**config.mk**
```make
export PLATFORM = asap7
export DESIGN_NAME = ad9228_fifo_drain_sched_flat
export DESIGN_NICKNAME = d
export VERILOG_FILES = /design/src/rtl/ad9228_fifo_drain_sched_pkg.sv /design/src/rtl/ad9228_fifo_drain_sched_if.sv /design/src/rtl/ad9228_fifo_drain_sched_rr_pick.sv /design/src/rtl/ad9228_fifo_drain_sched.sv /design/src/flat_wrapper.sv
export SDC_FILE = /design/constraint.sdc
export NUM_CORES = 1
export LEC_CHECK = 0
export BUFFER_PORTS_ARGS = -buffer_cell BUFx2_ASAP7_75t_R
export CAP_MARGIN = 20
export CORE_MARGIN = 1.5
export CORE_UTILIZATION = 45
export CORNER = TC
export CTS_BUF_LIST = BUFx8_ASAP7_75t_R BUFx16f_ASAP7_75t_R
export DETAILED_ROUTE_END_ITERATION = 16
export PLACE_DENSITY = 0.73
export REMOVE_ABC_BUFFERS = 1
export SYNTH_ARGS = -nofsm -noshare
export SYNTH_HDL_FRONTEND = slang
export SYNTH_SLANG_ARGS = --single-unit
```
**constraint.sdc**
```tcl
# times in ps, capacitances in fF
create_clock -name clk -period 420 [get_ports clk]
set_input_delay 42 -clock clk [delete_from_list [all_inputs] [get_ports clk]]
set_output_delay 42 -clock clk [all_outputs]
set_load 2 [all_outputs]
```
**src/rtl/ad9228_fifo_drain_sched_pkg.sv**
```systemverilog
// Shared types and defaults for the AD9228 FIFO drain scheduler.
// Optional overflow capture is enabled by AD9228_DRAIN_OVF_EN.
package ad9228_pkg;

  localparam int AD9228_NUM_CHANNELS = 4;
  localparam int AD9228_DATA_WIDTH   = 12;
  localparam int AD9228_CH_W         = $clog2(AD9228_NUM_CHANNELS);

  typedef enum logic [2:0] {
    IDLE,
    ARB,
    CHECK,
    WAIT,
    HOLD
  } state_e;

endpackage

```
**src/rtl/ad9228_fifo_drain_sched_if.sv**
```systemverilog
// Readout FIFO read port plus the tagged sample stream.
// master = scheduler side, slave = readout/packetiser side.
interface ad9228_fifo_drain_sched_if
  import ad9228_pkg::*;
#(
  parameter int NUM_CHANNELS = AD9228_NUM_CHANNELS,
  parameter int DATA_WIDTH   = AD9228_DATA_WIDTH
);

  localparam int CW = $clog2(NUM_CHANNELS);

  logic [CW-1:0]           fifo_addr;
  logic [NUM_CHANNELS-1:0] fifo_rd_en;
  logic                    fifo_not_empty;
  logic                    fifo_full;
  logic [DATA_WIDTH-1:0]   fifo_dout;
  logic [DATA_WIDTH-1:0]   m_data;
  logic [CW-1:0]           m_chan;
  logic                    m_last;
  logic                    m_valid;
  logic                    m_ready;

  modport master (
    output fifo_addr, fifo_rd_en,
    input  fifo_not_empty, fifo_full, fifo_dout,
    output m_data, m_chan, m_last, m_valid,
    input  m_ready
  );

  modport slave (
    input  fifo_addr, fifo_rd_en,
    output fifo_not_empty, fifo_full, fifo_dout,
    input  m_data, m_chan, m_last, m_valid,
    output m_ready
  );

endinterface

```
**src/rtl/ad9228_fifo_drain_sched_rr_pick.sv**
```systemverilog
// Cyclic first-set search over the channel mask,
// starting one above the round-robin pointer.
module ad9228_rr_pick
  import ad9228_pkg::*;
#(
  parameter int NUM_CHANNELS = AD9228_NUM_CHANNELS
) (
  input  logic [NUM_CHANNELS-1:0]         mask_i,
  input  logic [$clog2(NUM_CHANNELS)-1:0] ptr_i,
  output logic [$clog2(NUM_CHANNELS)-1:0] ch_o,
  output logic                            found_o
);

  localparam int CW = $clog2(NUM_CHANNELS);

  // lowest set bit at or after ptr+1, wrapping
  always_comb begin
    int idx;
    idx     = 0;
    ch_o    = '0;
    found_o = 1'b0;
    for (int i = 1; i <= NUM_CHANNELS; i++) begin
      idx = int'(ptr_i) + i;
      if (idx >= NUM_CHANNELS) idx -= NUM_CHANNELS;
      if (!found_o && mask_i[idx]) begin
        found_o = 1'b1;
        ch_o    = CW'(idx);
      end
    end
  end

endmodule

```
**src/rtl/ad9228_fifo_drain_sched.sv**
```systemverilog
// Round-robin drain of the AD9228 per-channel FIFOs into one stream.
// Define AD9228_DRAIN_OVF_EN to build the sticky FIFO-full flags.
module ad9228_fifo_drain_sched
  import ad9228_pkg::*;
#(
  parameter int NUM_CHANNELS = AD9228_NUM_CHANNELS,
  parameter int DATA_WIDTH   = AD9228_DATA_WIDTH,
  parameter int BURST_LEN    = 4,
  parameter int RD_LATENCY   = 1
) (
  input  logic                    clk,
  input  logic                    rstn,
  input  logic                    enable,
  input  logic [NUM_CHANNELS-1:0] ch_mask,
  input  logic                    ovf_clr,
  output logic                    busy,
  output logic [NUM_CHANNELS-1:0] ovf_flags,
  ad9228_fifo_drain_sched_if.master bus
);

  localparam int CW = $clog2(NUM_CHANNELS);
  localparam int NW = $clog2(BURST_LEN + 1);
  localparam int LW = (RD_LATENCY > 1) ? $clog2(RD_LATENCY) : 1;

  localparam logic [NW-1:0] BL_C    = NW'(BURST_LEN);
  localparam logic [NW-1:0] BL_M1   = NW'(BURST_LEN - 1);
  localparam logic [LW-1:0] LAT_M1  = LW'(RD_LATENCY - 1);
  localparam logic [CW-1:0] PTR_RST = CW'(NUM_CHANNELS - 1);

  state_e                  state_q, state_d;
  logic [CW-1:0]           ptr_q, ptr_d;
  logic [CW-1:0]           addr_q, addr_d;
  logic [CW-1:0]           chan_q, chan_d;
  logic [NW-1:0]           cnt_q, cnt_d;
  logic [LW-1:0]           lat_q, lat_d;
  logic [DATA_WIDTH-1:0]   data_q, data_d;
  logic                    last_q, last_d;
  logic                    valid_q, valid_d;
  logic [NUM_CHANNELS-1:0] rd_en;
  logic [CW-1:0]           pick_ch;
  logic                    pick_found;

  ad9228_rr_pick #(
    .NUM_CHANNELS(NUM_CHANNELS)
  ) u_pick (
    .mask_i (ch_mask),
    .ptr_i  (ptr_q),
    .ch_o   (pick_ch),
    .found_o(pick_found)
  );

  // next-state, read strobe and capture decisions
  always_comb begin
    state_d = state_q;
    ptr_d   = ptr_q;
    addr_d  = addr_q;
    chan_d  = chan_q;
    cnt_d   = cnt_q;
    lat_d   = lat_q;
    data_d  = data_q;
    last_d  = last_q;
    valid_d = valid_q;
    rd_en   = '0;
    unique case (state_q)
      IDLE: begin
        if (enable && (|ch_mask)) state_d = ARB;
      end
      ARB: begin
        if (pick_found) begin
          addr_d  = pick_ch;
          ptr_d   = pick_ch;
          cnt_d   = '0;
          state_d = CHECK;
        end else begin
          state_d = IDLE;
        end
      end
      CHECK: begin
        if (!enable) begin
          state_d = IDLE;
        end else if (cnt_q == BL_C || !bus.fifo_not_empty) begin
          state_d = ARB;
        end else begin
          rd_en[addr_q] = 1'b1;
          lat_d         = '0;
          state_d       = WAIT;
        end
      end
      WAIT: begin
        if (lat_q == LAT_M1) begin
          data_d  = bus.fifo_dout;
          chan_d  = addr_q;
          last_d  = (cnt_q == BL_M1);
          valid_d = 1'b1;
          state_d = HOLD;
        end else begin
          lat_d = lat_q + LW'(1);
        end
      end
      HOLD: begin
        if (bus.m_ready) begin
          valid_d = 1'b0;
          cnt_d   = cnt_q + NW'(1);
          state_d = CHECK;
        end
      end
      default: state_d = IDLE;
    endcase
  end

  // scheduler state and output registers
  always_ff @(posedge clk or negedge rstn) begin
    if (!rstn) begin
      state_q <= IDLE;
      ptr_q   <= PTR_RST;
      addr_q  <= '0;
      chan_q  <= '0;
      cnt_q   <= '0;
      lat_q   <= '0;
      data_q  <= '0;
      last_q  <= 1'b0;
      valid_q <= 1'b0;
    end else begin
      state_q <= state_d;
      ptr_q   <= ptr_d;
      addr_q  <= addr_d;
      chan_q  <= chan_d;
      cnt_q   <= cnt_d;
      lat_q   <= lat_d;
      data_q  <= data_d;
      last_q  <= last_d;
      valid_q <= valid_d;
    end
  end

  assign bus.fifo_addr  = addr_q;
  assign bus.fifo_rd_en = rd_en;
  assign bus.m_data     = data_q;
  assign bus.m_chan     = chan_q;
  assign bus.m_last     = last_q;
  assign bus.m_valid    = valid_q;
  assign busy           = (state_q != IDLE);

`ifdef AD9228_DRAIN_OVF_EN
  logic [NUM_CHANNELS-1:0] ovf_q, ovf_d;

  // clear first so a same-cycle full flag still sets its bit
  always_comb begin
    ovf_d = ovf_clr ? '0 : ovf_q;
    if (bus.fifo_full) ovf_d[addr_q] = 1'b1;
  end

  // sticky overflow flags
  always_ff @(posedge clk or negedge rstn) begin
    if (!rstn) ovf_q <= '0;
    else       ovf_q <= ovf_d;
  end

  assign ovf_flags = ovf_q;
`else
  logic unused_ovf;
  assign unused_ovf = ovf_clr ^ bus.fifo_full;
  assign ovf_flags  = '0;
`endif

endmodule

```
**src/flat_wrapper.sv**
```systemverilog
// flat-port wrapper written by rule: the top's interface ports become plain ports
module ad9228_fifo_drain_sched_flat import ad9228_pkg::*;
#(
  parameter int NUM_CHANNELS = AD9228_NUM_CHANNELS,
  parameter int DATA_WIDTH   = AD9228_DATA_WIDTH,
  parameter int BURST_LEN    = 4,
  parameter int RD_LATENCY   = 1
)
  (clk, rstn, enable, ch_mask, ovf_clr, busy, ovf_flags, bus_fifo_addr, bus_fifo_rd_en, bus_fifo_not_empty, bus_fifo_full, bus_fifo_dout, bus_m_data, bus_m_chan, bus_m_last, bus_m_valid, bus_m_ready);
  ad9228_fifo_drain_sched_if #(.NUM_CHANNELS(NUM_CHANNELS), .DATA_WIDTH(DATA_WIDTH)) bus_i ();
  input  logic clk;
  input  logic rstn;
  input  logic enable;
  input  logic [NUM_CHANNELS-1:0] ch_mask;
  input  logic ovf_clr;
  output logic busy;
  output logic [NUM_CHANNELS-1:0] ovf_flags;
  output wire logic [$bits(bus_i.fifo_addr)-1:0] bus_fifo_addr;
  output wire logic [$bits(bus_i.fifo_rd_en)-1:0] bus_fifo_rd_en;
  input wire logic [$bits(bus_i.fifo_not_empty)-1:0] bus_fifo_not_empty;
  input wire logic [$bits(bus_i.fifo_full)-1:0] bus_fifo_full;
  input wire logic [$bits(bus_i.fifo_dout)-1:0] bus_fifo_dout;
  output wire logic [$bits(bus_i.m_data)-1:0] bus_m_data;
  output wire logic [$bits(bus_i.m_chan)-1:0] bus_m_chan;
  output wire logic [$bits(bus_i.m_last)-1:0] bus_m_last;
  output wire logic [$bits(bus_i.m_valid)-1:0] bus_m_valid;
  input wire logic [$bits(bus_i.m_ready)-1:0] bus_m_ready;
  assign bus_fifo_addr = bus_i.fifo_addr;
  assign bus_fifo_rd_en = bus_i.fifo_rd_en;
  assign bus_i.fifo_not_empty = bus_fifo_not_empty;
  assign bus_i.fifo_full = bus_fifo_full;
  assign bus_i.fifo_dout = bus_fifo_dout;
  assign bus_m_data = bus_i.m_data;
  assign bus_m_chan = bus_i.m_chan;
  assign bus_m_last = bus_i.m_last;
  assign bus_m_valid = bus_i.m_valid;
  assign bus_i.m_ready = bus_m_ready;
  ad9228_fifo_drain_sched #(.NUM_CHANNELS(NUM_CHANNELS), .DATA_WIDTH(DATA_WIDTH), .BURST_LEN(BURST_LEN), .RD_LATENCY(RD_LATENCY)) u_core (.clk(clk), .rstn(rstn), .enable(enable), .ch_mask(ch_mask), .ovf_clr(ovf_clr), .busy(busy), .ovf_flags(ovf_flags), .bus(bus_i));
endmodule
```
**asap7_excerpts/config.mk**
```make
# Some lines of asap7/config.mk
# A value set with ?= is a default, which the design's own settings replace.
export DONT_USE_CELLS          = *x1p*_ASAP7* *xp*_ASAP7*
export DONT_USE_CELLS          += SDF* ICG*
export PLACE_DENSITY ?= 0.60
export MIN_ROUTING_LAYER       ?= M2
export MIN_CLK_ROUTING_LAYER   ?= M4
export MAX_ROUTING_LAYER       ?= M7
```
**asap7_excerpts/tech.lef**
```lef
# Some lines of asap7/lef/asap7_tech_1x_201209.lef
LAYER M2
  TYPE ROUTING ;
  DIRECTION HORIZONTAL ;
  WIDTH 0.018 ;
  PITCH 0.045 0.036 ;
END M2
LAYER M3
  TYPE ROUTING ;
  DIRECTION VERTICAL ;
  PITCH 0.036 ;
  WIDTH 0.018 ;
END M3
LAYER M4
  TYPE ROUTING ;
  DIRECTION HORIZONTAL ;
  PITCH 0.048 ;
  WIDTH 0.024 ;
END M4
LAYER M5
  TYPE ROUTING ;
  DIRECTION VERTICAL ;
  PITCH 0.048 ;
  WIDTH 0.024 ;
END M5
LAYER M6
  TYPE ROUTING ;
  DIRECTION HORIZONTAL ;
  PITCH 0.064 ;
  WIDTH 0.032 ;
END M6
LAYER M7
  TYPE ROUTING ;
  DIRECTION VERTICAL ;
  PITCH 0.064 ;
  WIDTH 0.032 ;
  TYPE ROUTING ;
  DIRECTION VERTICAL ;
END M7
# Some lines of asap7/lef/asap7sc7p5t_28_R_1x_220121a.lef
SITE asap7sc7p5t
  CLASS CORE ;
  SIZE 0.054 BY 0.270 ;
END asap7sc7p5t
```
**asap7_excerpts/setRC.tcl**
```tcl
# Some lines of asap7/setRC.tcl
# kohm/um and fF/um, for estimates until the routed wires are extracted.
set_layer_rc -layer M2 -resistance 4.62311E-02 -capacitance 1.84542E-01
set_layer_rc -layer M3 -resistance 3.63251E-02 -capacitance 1.53955E-01
set_layer_rc -layer M4 -resistance 2.03083E-02 -capacitance 1.89434E-01
set_layer_rc -layer M5 -resistance 1.93005E-02 -capacitance 1.71593E-01
set_layer_rc -layer M6 -resistance 1.18619E-02 -capacitance 1.76146E-01
set_layer_rc -layer M7 -resistance 1.25311E-02 -capacitance 1.47030E-01
set_wire_rc -signal -resistance 3.23151E-02 -capacitance 1.73323E-01
set_wire_rc -clock -resistance 5.13971E-02 -capacitance 1.44549E-01
```
**asap7_excerpts/cells.lib**
```liberty
/* Parts of the Liberty data used for synthesis and timing (excerpt, values as in the source).
   Cells: for some kinds of gate, the type with the most total area after synthesis of run 1. Some
   cells of the worst setup path after synthesis of run 1 are included. Some of that path's arcs
   have their delay table, with only the index points near the path's slews and loads. Where several
   tables fit an arc's edges, the slowest sets its delay; tables that set no delay on this path are
   left out. All files have the units and conditions of the first. Other cells, attributes and
   tables are omitted. */
/* asap7/lib/NLDM/asap7sc7p5t_AO_RVT_TT_nldm_211120.lib.gz */
library (asap7sc7p5t_AO_RVT_TT_nldm_211120) {
  delay_model : table_lookup;
  capacitive_load_unit (1,ff);
  leakage_power_unit : "1pW";
  time_unit : "1ps";
  voltage_unit : "1V";
  nom_temperature : 25;
  nom_voltage : 0.7;
  operating_conditions (PVT_0P7V_25C) {
    process : 1;
    temperature : 25;
    voltage : 0.7;
  }
  lu_table_template (delay_template_7x7_x1) {
    variable_1 : input_net_transition;
    variable_2 : total_output_net_capacitance;
  }
  cell (AO21x1_ASAP7_75t_R) {
    area : 0.08748;
    leakage_power () {
      value : 121.333;
    }
    pin (Y) {
      direction : output;
      function : "(A1 * A2) + (B)";
    }
    pin (A1) {
      direction : input;
      capacitance : 0.556025;
    }
    pin (A2) {
      direction : input;
      capacitance : 0.57002;
    }
    pin (B) {
      direction : input;
      capacitance : 0.570737;
    }
  }
  cell (AO221x1_ASAP7_75t_R) {
    area : 0.1458;
    pin (Y) {
      direction : output;
      function : "(A1 * A2) + (B1 * B2) + (C)";
      timing () {
        related_pin : "C";
        timing_sense : positive_unate;
        timing_type : combinational;
        when : "(A1 * !A2 * B1 * !B2)";
        cell_fall (delay_template_7x7_x1) {
          index_1 ("10, 20");
          index_2 ("1.44, 2.88");
          values ( \
            "34.1732, 40.1273", \
            "36.6469, 42.5917" \
          );
        }
      }
    }
    pin (A1) {
      direction : input;
      capacitance : 0.47191;
    }
    pin (A2) {
      direction : input;
      capacitance : 0.437606;
    }
    pin (B1) {
      direction : input;
      capacitance : 0.517836;
    }
    pin (B2) {
      direction : input;
      capacitance : 0.484954;
    }
    pin (C) {
      direction : input;
      capacitance : 0.481658;
    }
  }
}
/* asap7/lib/NLDM/asap7sc7p5t_INVBUF_RVT_TT_nldm_220122.lib.gz */
library (asap7sc7p5t_INVBUF_RVT_TT_nldm_211120) {
  lu_table_template (delay_template_7x7_x1) {
    variable_1 : input_net_transition;
    variable_2 : total_output_net_capacitance;
  }
  cell (INVx1_ASAP7_75t_R) {
    area : 0.04374;
    leakage_power () {
      value : 51.1588;
    }
    pin (Y) {
      direction : output;
      function : "!A";
      timing () {
        related_pin : "A";
        timing_sense : negative_unate;
        timing_type : combinational;
        cell_rise (delay_template_7x7_x1) {
          index_1 ("10, 20, 40, 80");
          index_2 ("1.44, 2.88");
          values ( \
            "11.6159, 17.3129", \
            "15.2686, 21.1646", \
            "20.6986, 28.2361", \
            "28.1233, 38.7407" \
          );
        }
        cell_fall (delay_template_7x7_x1) {
          index_1 ("10, 20, 40, 80");
          index_2 ("1.44, 2.88");
          values ( \
            "10.1596, 14.8368", \
            "13.3743, 18.4017", \
            "17.8226, 24.5832", \
            "23.7179, 33.1966" \
          );
        }
      }
    }
    pin (A) {
      direction : input;
      capacitance : 0.619928;
    }
  }
}
/* asap7/lib/NLDM/asap7sc7p5t_OA_RVT_TT_nldm_211120.lib.gz */
library (asap7sc7p5t_OA_RVT_TT_nldm_211120) {
  lu_table_template (delay_template_7x7_x1) {
    variable_1 : input_net_transition;
    variable_2 : total_output_net_capacitance;
  }
  cell (OAI21x1_ASAP7_75t_R) {
    area : 0.11664;
    pin (Y) {
      direction : output;
      function : "(!A1 * !A2) + (!B)";
      timing () {
        related_pin : "B";
        timing_sense : negative_unate;
        timing_type : combinational;
        when : "(!A1 * A2)";
        cell_rise (delay_template_7x7_x1) {
          index_1 ("20, 40, 80");
          index_2 ("0.72, 1.44");
          values ( \
            "10.0604, 12.2765", \
            "13.3827, 16.5399", \
            "17.9001, 22.2885" \
          );
        }
      }
    }
    pin (A1) {
      direction : input;
      capacitance : 1.1124;
    }
    pin (A2) {
      direction : input;
      capacitance : 0.952497;
    }
    pin (B) {
      direction : input;
      capacitance : 1.25069;
    }
  }
}
/* asap7/lib/NLDM/asap7sc7p5t_SEQ_RVT_TT_nldm_220123.lib */
library (asap7sc7p5t_SEQ_RVT_TT_nldm_220123) {
  lu_table_template (delay_template_7x7) {
    variable_1 : input_net_transition;
    variable_2 : total_output_net_capacitance;
  }
  cell (DFFASRHQNx1_ASAP7_75t_R) {
    area : 0.37908;
    leakage_power () {
      value : 288.555;
    }
    pin (QN) {
      direction : output;
      function : "IQN";
      timing () {
        related_pin : "CLK";
        timing_sense : non_unate;
        timing_type : rising_edge;
        cell_fall (delay_template_7x7) {
          index_1 ("5, 10");
          index_2 ("1.44, 2.88");
          values ( \
            "58.133, 67.2161", \
            "59.8579, 68.9454" \
          );
        }
      }
    }
    pin (CLK) {
      direction : input;
      capacitance : 0.462899;
    }
    pin (D) {
      direction : input;
      capacitance : 0.561679;
    }
    pin (RESETN) {
      direction : input;
      capacitance : 0.73979;
    }
    pin (SETN) {
      direction : input;
      capacitance : 1.07945;
    }
    ff (IQN,IQNN) {
      clear : "!SETN";
      clocked_on : "CLK";
      next_state : "!D";
      preset : "!RESETN";
    }
  }
}
/* asap7/lib/NLDM/asap7sc7p5t_SIMPLE_RVT_TT_nldm_211120.lib.gz */
library (asap7sc7p5t_SIMPLE_RVT_TT_nldm_211120) {
  lu_table_template (delay_template_7x7_x1) {
    variable_1 : input_net_transition;
    variable_2 : total_output_net_capacitance;
  }
  cell (AND2x2_ASAP7_75t_R) {
    area : 0.08748;
    leakage_power () {
      value : 149.786;
    }
    pin (Y) {
      direction : output;
      function : "(A * B)";
    }
    pin (A) {
      direction : input;
      capacitance : 0.483326;
    }
    pin (B) {
      direction : input;
      capacitance : 0.526322;
    }
  }
  cell (AND4x2_ASAP7_75t_R) {
    area : 0.11664;
    pin (Y) {
      direction : output;
      function : "(A * B * C * D)";
      timing () {
        related_pin : "B";
        timing_sense : positive_unate;
        timing_type : combinational;
        cell_rise (delay_template_7x7_x1) {
          index_1 ("10, 20, 40");
          index_2 ("1.44, 2.88, 5.76, 11.52");
          values ( \
            "35.3562, 40.0818, 47.7807, 60.8208", \
            "37.5603, 42.3004, 49.9744, 63.0118", \
            "42.3381, 47.066, 54.6744, 67.7017" \
          );
        }
      }
    }
    pin (A) {
      direction : input;
      capacitance : 0.594102;
    }
    pin (B) {
      direction : input;
      capacitance : 0.551155;
    }
    pin (C) {
      direction : input;
      capacitance : 0.548683;
    }
    pin (D) {
      direction : input;
      capacitance : 0.565816;
    }
  }
}
```
## Yosys cells after proc, flatten, opt, wreduce, memory -nomap -nowiden

Cells that the tools add are included.
Widths: inputs -> output; s select.

- Add/subtract/negate cells: 10
- Magnitude comparators: 10
- Eq/ne operators: 12
- Multiplexer cells: 46
- Bitwise gates (word level): 1
- Reductions and logical operators: 22

Operator list:

| operator | number |
|---|---|
| $lt 32x4->1 const B | 4 |
| $mux 32 | 4 |
| $ge 32x4->1 const B | 1 |
| $sub 32x4->32 const B | 1 |
| $mux 1 | 18 |
| $mux 3 | 6 |
| $pmux 3 s5 | 1 |
| $mux 2 | 6 |
| $mux 4 | 3 |
| $reduce_and 3->1 | 4 |
| $eq 3x2->1 const B | 3 |
| $bmux 1 s2 | 4 |
| $ne 2x2->1 const B | 4 |
| $sub 3x3->4 const B | 2 |
| $add 2x2->3 const B | 2 |
| $eq 3x3->1 const B | 2 |
| $ge 3x3->1 const B | 2 |
| $pmux 3 s2 | 1 |
| $reduce_bool 2->1 | 3 |
| $logic_and 1x1->1 | 5 |
| $sub 4x3->5 const B | 1 |
| $add 2x3->4 const B | 1 |
| $ge 4x3->1 const B | 1 |
| $logic_not 1->1 | 4 |
| 15 further kinds | 18 |

- Register bits: 27
- Bits of input ports: 23
- Output and inout bits: 27

## Longest topological paths before layout

Gate-level depths: netlist of run 1.

- Depth after elaboration: 18
- Depth in mapped cells: 5
- Mapped depth without buffers: 5

## By module

From an unflattened synthesis of run 1, not the netlist that was laid out.

- Cells, all modules: 148
- Area total of the unflattened synthesis: 20.179 µm²

By module, submodules not included:

| module | times used | cells an instance | area an instance (µm²) | sequential area each (µm²) |
|---|---|---|---|---|
| ad9228_fifo_drain_sched | 1 | 132 | 18.881 | 9.856 |
| ad9228_rr_pick | 1 | 16 | 1.298 | 0.000 |

## Least setup slack after synthesis of run 1

Ideal clock, no wire load.

- Kind: register to register
- Start: register u_core.state_q[0]
- End: register u_core.ptr_q[0]
- Arrival: 196.9 ps
- Slack: 194.8 ps
- Cell stages (with the launch flop): 6
- Path buffers: 0
- Period minus slack after synthesis: 225.2 ps
- Cells stage by stage: DFFASRHQNx1 INVx1 AND4x2 INVx1 AO221x1 OAI21x1

- Longest elaborated chain between the ends: 2

Ends and longest elaborated chain:

| item | line | text |
|---|---|---|
| start, declared | ad9228_fifo_drain_sched.sv:30 | `state_e state_q, state_d;` |
| start signal, assigned | ad9228_fifo_drain_sched.sv:124 | `state_q <= state_d;` |
| $eq 3x1->1 | ad9228_fifo_drain_sched.sv:64 | `unique case (state_q)` |
| $reduce_and 2->1 (no source line) | -- |  |
| end signal, assigned | ad9228_fifo_drain_sched.sv:125 | `ptr_q <= ptr_d;` |
| end, declared | ad9228_fifo_drain_sched.sv:31 | `logic [CW-1:0] ptr_q, ptr_d;` |

No other way between the ends.
A chain may end at the register's enable or synchronous reset.

## Final worst setup path of run 1

- Start: register u_core.cnt_q[0]
- End: output bus_fifo_rd_en[2]

- Longest elaborated chain between the ends: 5

Ends and longest elaborated chain:

| item | line | text |
|---|---|---|
| start, declared | ad9228_fifo_drain_sched.sv:34 | `logic [NW-1:0] cnt_q, cnt_d;` |
| start signal, assigned | ad9228_fifo_drain_sched.sv:128 | `cnt_q <= cnt_d;` |
| $eq 3x3->1 | ad9228_fifo_drain_sched.sv:81 | `end else if (cnt_q == BL_C \|\| !bus.fifo_not_empty) begin` |
| $logic_or 1x1->1 | ad9228_fifo_drain_sched.sv:81 |  |
| $mux 4 | ad9228_fifo_drain_sched.sv:81 |  |
| $mux 4 | ad9228_fifo_drain_sched.sv:79 | `if (!enable) begin` |
| $mux 4 | ad9228_fifo_drain_sched.sv:64 |  |
| end, declared | flat_wrapper.sv:19 | `output wire logic [$bits(bus_i.fifo_rd_en)-1:0] bus_fifo_rd_en;` |

No other way between the ends.

## Cells and area after synthesis of run 1, for the excerpt's cell types

Cells by type:

| cell | number | area (µm²) |
|---|---|---|
| DFFASRHQNx1 | 26 | 9.856 |
| AO21x1 | 22 | 1.925 |
| INVx1 | 31 | 1.356 |
| AND2x2 | 13 | 1.137 |
| OAI21x1 | 6 | 0.700 |
| AND4x2 | 2 | 0.233 |
| AO221x1 | 1 | 0.146 |
| other types (15) | 41 | 3.674 |
| all cells | 142 | 19.027 |

## Worst setup path after synthesis of run 1, arc by arc

Ideal clock, no wire load.

- Kind: register to register
- Clock arrival at the launching flip-flop: 0.0 ps

Arcs:

| cell | arc | edges | slew at the input (ps) | load capacitance (fF) | cell delay (ps) |
|---|---|---|---|---|---|
| DFFASRHQNx1 | CLK->QN | rise->fall | 0.0 | 2.25 | 61.5 |
| INVx1 | A->Y | fall->rise | 33.6 | 1.65 | 20.0 |
| AND4x2 | B->Y | rise->rise | 23.2 | 4.70 | 47.9 |
| INVx1 | A->Y | rise->fall | 31.4 | 1.62 | 16.7 |
| AO221x1 | C->Y | fall->fall | 18.3 | 2.50 | 40.6 |
| OAI21x1 | B->Y | fall->rise | 23.9 | 0.56 | 10.2 |

- Arrival: 196.9 ps
- Required time: 391.6 ps
- Slack: 194.7 ps

==> impl_metrics.yaml, run 1 <==
run_status:
  status: "completed"
yosys:
  synth-seq-cells: 26
  syn_area_per_cell_um2: 0.134
  syn-cell-area_um2: 19.0
  ys_types: 22
  syn_inst: 142
  synth_warnings: 1
  yosysSeqAreaShare_pct: 51.8
  async_flop_share_pct: 100
  synth-main-ff-cell: "DFFASRHQNx1"
placed_design:
  io_buffers: 43
  place_ws_ps: 172
  gp_congestion: 0.506
  dp_hpwl_um: 318
route:
  routed_wirelength_um: 394
  dr.pass1.iters: 2
  vias: 1438
  viasPerCell: 5.60
  wl_per_cell_um: 1.53
  drc: 0
  antenna_left: 0
  drtIter0Drc: 21
clock_network:
  tritoncts: "built"
  post_cts_resized: 0
  cts.hold.buffers_added: 0
  clkTransAtPathRegs_ps: 17
  clockBufferDepth: 2
  cts_setup_buffers: 0
  clock-root-buffer: "BUFx8"
  cts_inserted_buffers: 3
  worstSkewPairLatency_ps: 46
  cts_max_level: 1
  clkSinkCount: 26
flow_run:
  cap_violations: 0
final_layout:
  fin_nets: 235
  utilization_pct: 62.1
  diodes: 0
  area_delta_synth_final_pct: 31.3
  drive_above_1_share_pct: 33.6
worst_setup_path:
  required_ps: 378
  cp_max_fo: 5
  r2r-end: "u_core.bus.m_data[3]"
  critPathLaunchType: "flop"
  worstSetupPathType: "reg2out"
  r2r_cells: 4
  cp.arrival_ps: 258
  critPathSlowestCell: "DFFASRHQNx1"
  cpPeakStageDelay_ps: 78
  reg2reg_slack_ps: 173
  path_cells: "INVx1, OR3x1, AND4x1, AND3x1, BUFx2"
  end_kind: "output port"
  r2r-start: "u_core.state_q[1]"
timing:
  final-hold-violation-count: 0
  setup_ws_ps: 120
  finalClockSkew_ps: 2.09
  finalSetupViolations: 0
  rsz0062_at_grt: "false"
  finalCritPeriodShare_pct: 71.5
  holdWs_ps: 11.4
  drv_slew: 0
  relSlewSlack_pct: 62.1
  worst_pin_slew_ps: 121
  period_minus_slack_ps: 300
  finalSetupTns_ps: 0
  fmax_mhz: 3330
global_route:
  grt_pass1_vias: 1401
  grt.overflow.total: 0
  grt_pass1_wl_um: 627
  grt_usage_pct: 5.43
  grt_start_max_net_pins: 27
power_and_ir_drop:
  power_uw: 328
  seqPwrFrac_pct: 39.9
  pwr-share-comb_pct: 43.7
  p_leak_nw: 17.1
  swShare_pct: 35.6
  switchingPower_uw: 117
  p_int_uw: 211
  pwr-share-clk_pct: 16.4
  vdd_drop_max_mv: 4.08
  power_density_mw_per_mm2: 13100
floorplan:
  initial_core_util_pct: 47.3
  die_area_um2: 90.3
  fp.coreArea_um2: 40.2
  num_rows: 23
  die_h_um: 9.50
  die_x_um: 9.50
  io_pins: 50
hold_path:
  hold_class: "in2async"
per-layer routing:
layer	routed length (µm)	global-route usage, %	up-vias
M1	-	-	562
M2	147	11.4	761
M3	185	10.9	90
M4	39	1.92	25
M5	22	2.13	0
M6	0	0	0
M7	0	0	-
cells in the final DEF, fill, tap and decap left out:
| master | Yosys | final |
|---|---|---|
| OR2x2 | 1 | 1 |
| AO21x2 | 1 | 1 |
| AO221x1 | 1 | 1 |
| BUFx8 | 0 | 4 |
| TIELOx1 | 1 | 4 |
| NAND2x1 | 3 | 3 |
| AND3x1 | 10 | 10 |
| AO32x1 | 1 | 1 |
| OR3x1 | 4 | 4 |
| BUFx2 | 6 | 43 |
| AND4x1 | 1 | 1 |
| AND2x2 | 13 | 13 |
| NOR2x1 | 4 | 4 |
| DFFASRHQNx1 | 26 | 26 |
| AO21x1 | 22 | 22 |
| OA211x2 | 2 | 2 |
| INVx1 | 31 | 31 |
| AND4x2 | 2 | 2 |
| TIEHIx1 | 1 | 26 |
| OAI21x1 | 6 | 6 |
| OA21x2 | 4 | 4 |
| OR4x1 | 1 | 1 |
| AO221x2 | 1 | 1 |
final cells by class:
class	instances	area [µm²]
Clock buffer	4	0.700
Fill cell	219	15.3
Inverter	31	1.36
Multi-Input combinational cell	77	7.29
Sequential cell	26	9.86
Tap cell	46	1.34
Tie cell	30	1.31
Timing Repair Buffer	43	3.13
synthesized netlist by cell type (2+ instances only):
master	count	area, µm²
AND2x2	13	1.14
AND3x1	10	0.875
AND4x2	2	0.233
AO21x1	22	1.92
BUFx2	6	0.437
DFFASRHQNx1	26	9.86
INVx1	31	1.36
NAND2x1	3	0.262
NOR2x1	4	0.350
OA211x2	2	0.233
OA21x2	4	0.408
OAI21x1	6	0.700
OR3x1	4	0.350
critical path, delay by kind of cell, from the launching register on:
family / cells / cell delay (ps)
buffers and inverters: 2 / 42
DFF: 1 / 78
and+or+nand+nor: 3 / 92
registers in the layout (all words and copies together), names as in the netlist:
| signal | count |
|---|---|
| u_core.bus.m_valid | 1 |
| u_core.bus.fifo_addr | 2 |
| u_core.ptr_q | 2 |
| u_core.bus.m_chan | 2 |
| u_core.cnt_q | 3 |
| u_core.bus.m_data | 12 |
| u_core.bus.m_last | 1 |
| u_core.state_q | 3 |
power groups by stage:
stage	clock [mW]	sequential, mW	combinational, mW
global placement	0	0.131	0.141
finish	0.0539	0.131	0.143
detailed placement	0	0.132	0.143
global route	0.0571	0.133	0.151
CTS	0.0544	0.131	0.144
floorplan	0	0.130	0.101
how the worst max path moves through the flow:
stage,from,to,slack [ps],cells after the start
after global routing,u_core.cnt_q[0],bus_fifo_rd_en[2],110,5
after global placement,u_core.cnt_q[0],bus_fifo_rd_en[2],174,5
final,u_core.cnt_q[0],bus_fifo_rd_en[2],120,5
after floorplan,u_core.state_q[0],u_core.ptr_q[0],195,5
after detailed placement,u_core.cnt_q[0],bus_fifo_rd_en[2],172,5
after CTS,u_core.cnt_q[0],bus_fifo_rd_en[2],120,5
stage by stage:
stage / instance area [µm²] / instances
floorplan: 19.8 / 164
global placement: 24.3 / 253
detailed placement: 24.3 / 253
CTS: 25.0 / 257
global route: 25.0 / 257
finish: 25.0 / 257
logic make-up (layout without fill, tap and decap cells):
kind of cell / count (synthesis) / after routing / synth area share, %
compound gates: 38 / 38 / 19.9
simple gates: 39 / 39 / 18.4
other cells: 2 / 30 / 0.460
buf+inv: 37 / 78 / 9.43
flops: 26 / 26 / 51.8
(Power assumes the default switching activity.)
==> run 2, diff against run 1 <==
==> constraint.sdc (replaced) <==
# times in ps, capacitances in fF
create_clock -name clk -period 305 [get_ports clk]
set_input_delay 30.5 -clock clk [delete_from_list [all_inputs] [get_ports clk]]
set_output_delay 30.5 -clock clk [all_outputs]
set_load 2 [all_outputs]
==> run 2 against run 1 <==
Clock skew increased by 0.98 ps; register-to-register slack got worse by 120 ps; sequential share of layout area is 0.11 points lower; non-clock buffer count increased by 1; combinational power up 38%; hold slack lost 11 ps; core utilization up 0.18 points; first-iteration DRC count grew 33%; sequential cell count did not move; die area stayed put; global-route usage up 0.15 points; largest power group unchanged.
==> impl_metrics.yaml, run 2 (synthesized netlist as in run 1, its figures left out) <==
power_and_ir_drop:
  power_uw: 452
  vdd_drop_max_mv: 6.13
  seqPwrFrac_pct: 39.8
  swShare_pct: 35.7
  p_leak_nw: 17.2
  p_int_uw: 291
  pwr-share-clk_pct: 16.4
  pwr-share-comb_pct: 43.8
  power_density_mw_per_mm2: 18000
  switchingPower_uw: 161
timing:
  relSlewSlack_pct: 62.0
  final-hold-violation-count: 0
  rsz0062_at_grt: "false"
  finalCritPeriodShare_pct: 95.7
  finalSetupTns_ps: 0
  setup_ws_ps: 13.1
  period_minus_slack_ps: 292
  finalClockSkew_ps: 3.07
  holdWs_ps: 0.245
  drv_slew: 0
  worst_pin_slew_ps: 122
  fmax_mhz: 3430
  finalSetupViolations: 0
floorplan:
  fp.coreArea_um2: 40.2
  num_rows: 23
  initial_core_util_pct: 47.3
  io_pins: 50
  die_area_um2: 90.3
  die_h_um: 9.50
  die_x_um: 9.50
global_route:
  grt_start_max_net_pins: 27
  grt_pass1_wl_um: 641
  grtUsagem4_pct: 2.10
  grt-busiest-layer: "M2"
  grt_usage_pct: 5.57
  use_m2_pct: 11.5
  grtUsagem3_pct: 11.4
  grt_pass1_vias: 1385
  grt.overflow.total: 0
route:
  viasPerCell: 5.64
  wl_per_cell_um: 1.56
  drtIter0Drc: 28
  antenna_left: 0
  drc: 0
  routed_wirelength_um: 402
  vias: 1456
  dr.pass1.iters: 2
final_layout:
  largest_register_ffs: 12
  final_cell_mix: "BUFx2 (44), INVx1 (31), DFFASRHQNx1 (26), TIEHIx1 (26), AO21x1 (22)"
  regArea_um2: 9.86
  layout_commonest_cell: "BUFx2"
  n_fill_cell: 243
  layout.cells.non_filler: 258
  final_area_um2: 25.1
  utilization_pct: 62.3
  diodes: 0
  drive_above_1_share_pct: 34.0
  fin_nets: 236
  multiInputGateArea_um2: 7.29
  area_delta_synth_final_pct: 31.7
flow_run:
  cap_violations: 0
clock_network:
  cts_inserted_buffers: 3
  tritoncts: "built"
  clkTransAtPathRegs_ps: 18
  cts_max_level: 1
  clockBufferDepth: 2
  worstSkewPairLatency_ps: 47
  clkSinkCount: 26
  cts_setup_buffers: 0
  clock-root-buffer: "BUFx8"
placed_design:
  place_ws_ps: 55.9
  gp_congestion: 0.505
  dp.cells: 253
  place_area_um2: 24.3
  dp_hpwl_um: 326
  io_buffers: 43
worst_setup_path:
  required_ps: 275
  r2r-start: "u_core.state_q[1]"
  cp_max_fo: 5
  critPathLaunchType: "flop"
  r2r_cells: 4
  cp.arrival_ps: 261
  reg2reg_slack_ps: 54
  worstSetupPathType: "reg2out"
  end_kind: "output port"
  r2r-end: "u_core.bus.m_data[3]"
run_status:
  status: "completed"
hold_path:
  hold_class: "in2async"
==> run 2: final cells by class <==
class | instances | share of cell area, %
Tap cell | 46 | 5.35
Clock buffer | 4 | 2.79
Tie cell | 30 | 5.24
Timing Repair Buffer | 44 | 12.8
Inverter | 31 | 5.41
Multi-Input combinational cell | 77 | 29.1
Sequential cell | 26 | 39.3
==> run 2: power by group through the flow <==
| stage | Clock (mW) | Combinational (mW) | Sequential, mW |
|---|---|---|---|
| after global routing | 0.0784 | 0.210 | 0.182 |
| final | 0.0743 | 0.198 | 0.180 |
| after detailed placement | 0 | 0.198 | 0.182 |
| after CTS | 0.0751 | 0.200 | 0.180 |
| after global placement | 0 | 0.195 | 0.181 |
| after floorplan | 0 | 0.139 | 0.179 |
==> run 2: worst max path at each step <==
| stage | startpoint | end | slack (ps) | cells past startpoint |
|---|---|---|---|---|
| 2_1_floorplan | u_core.state_q[0] | u_core.ptr_q[0] | 80 | 5 |
| 3_3_place_gp | u_core.state_q[1] | u_core.bus.m_last | 63 | 4 |
| 3_5_place_dp | u_core.state_q[1] | u_core.bus.m_data[6] | 56 | 4 |
| 4_1_cts | u_core.cnt_q[0] | bus_fifo_rd_en[3] | 14 | 5 |
| 5_1_grt | u_core.cnt_q[0] | bus_fifo_rd_en[1] | 4 | 5 |
| 6_report | u_core.cnt_q[0] | bus_fifo_rd_en[3] | 13 | 5 |
==> run 2: repair_timing <==
action	in CTS	in global routing
gates resized for setup	0	0
endpoints found under the hold margin	0	1
hold buffers	0	1
==> run 2: per-layer routing <==
layer | wire (µm) | up-vias
M1 | - | 564
M2 | 149 | 771
M3 | 190 | 93
M4 | 40 | 26
M5 | 21 | 2
M6 | 0 | 0
M7 | 0 | -
==> run 2: critical path, cell delays in order, from the launching register on <==
cell and delay [ps]:
DFFASRHQNx1 78, INVx1 21, OR3x1 19, AND4x1 45
AND3x1 29, BUFx2 22
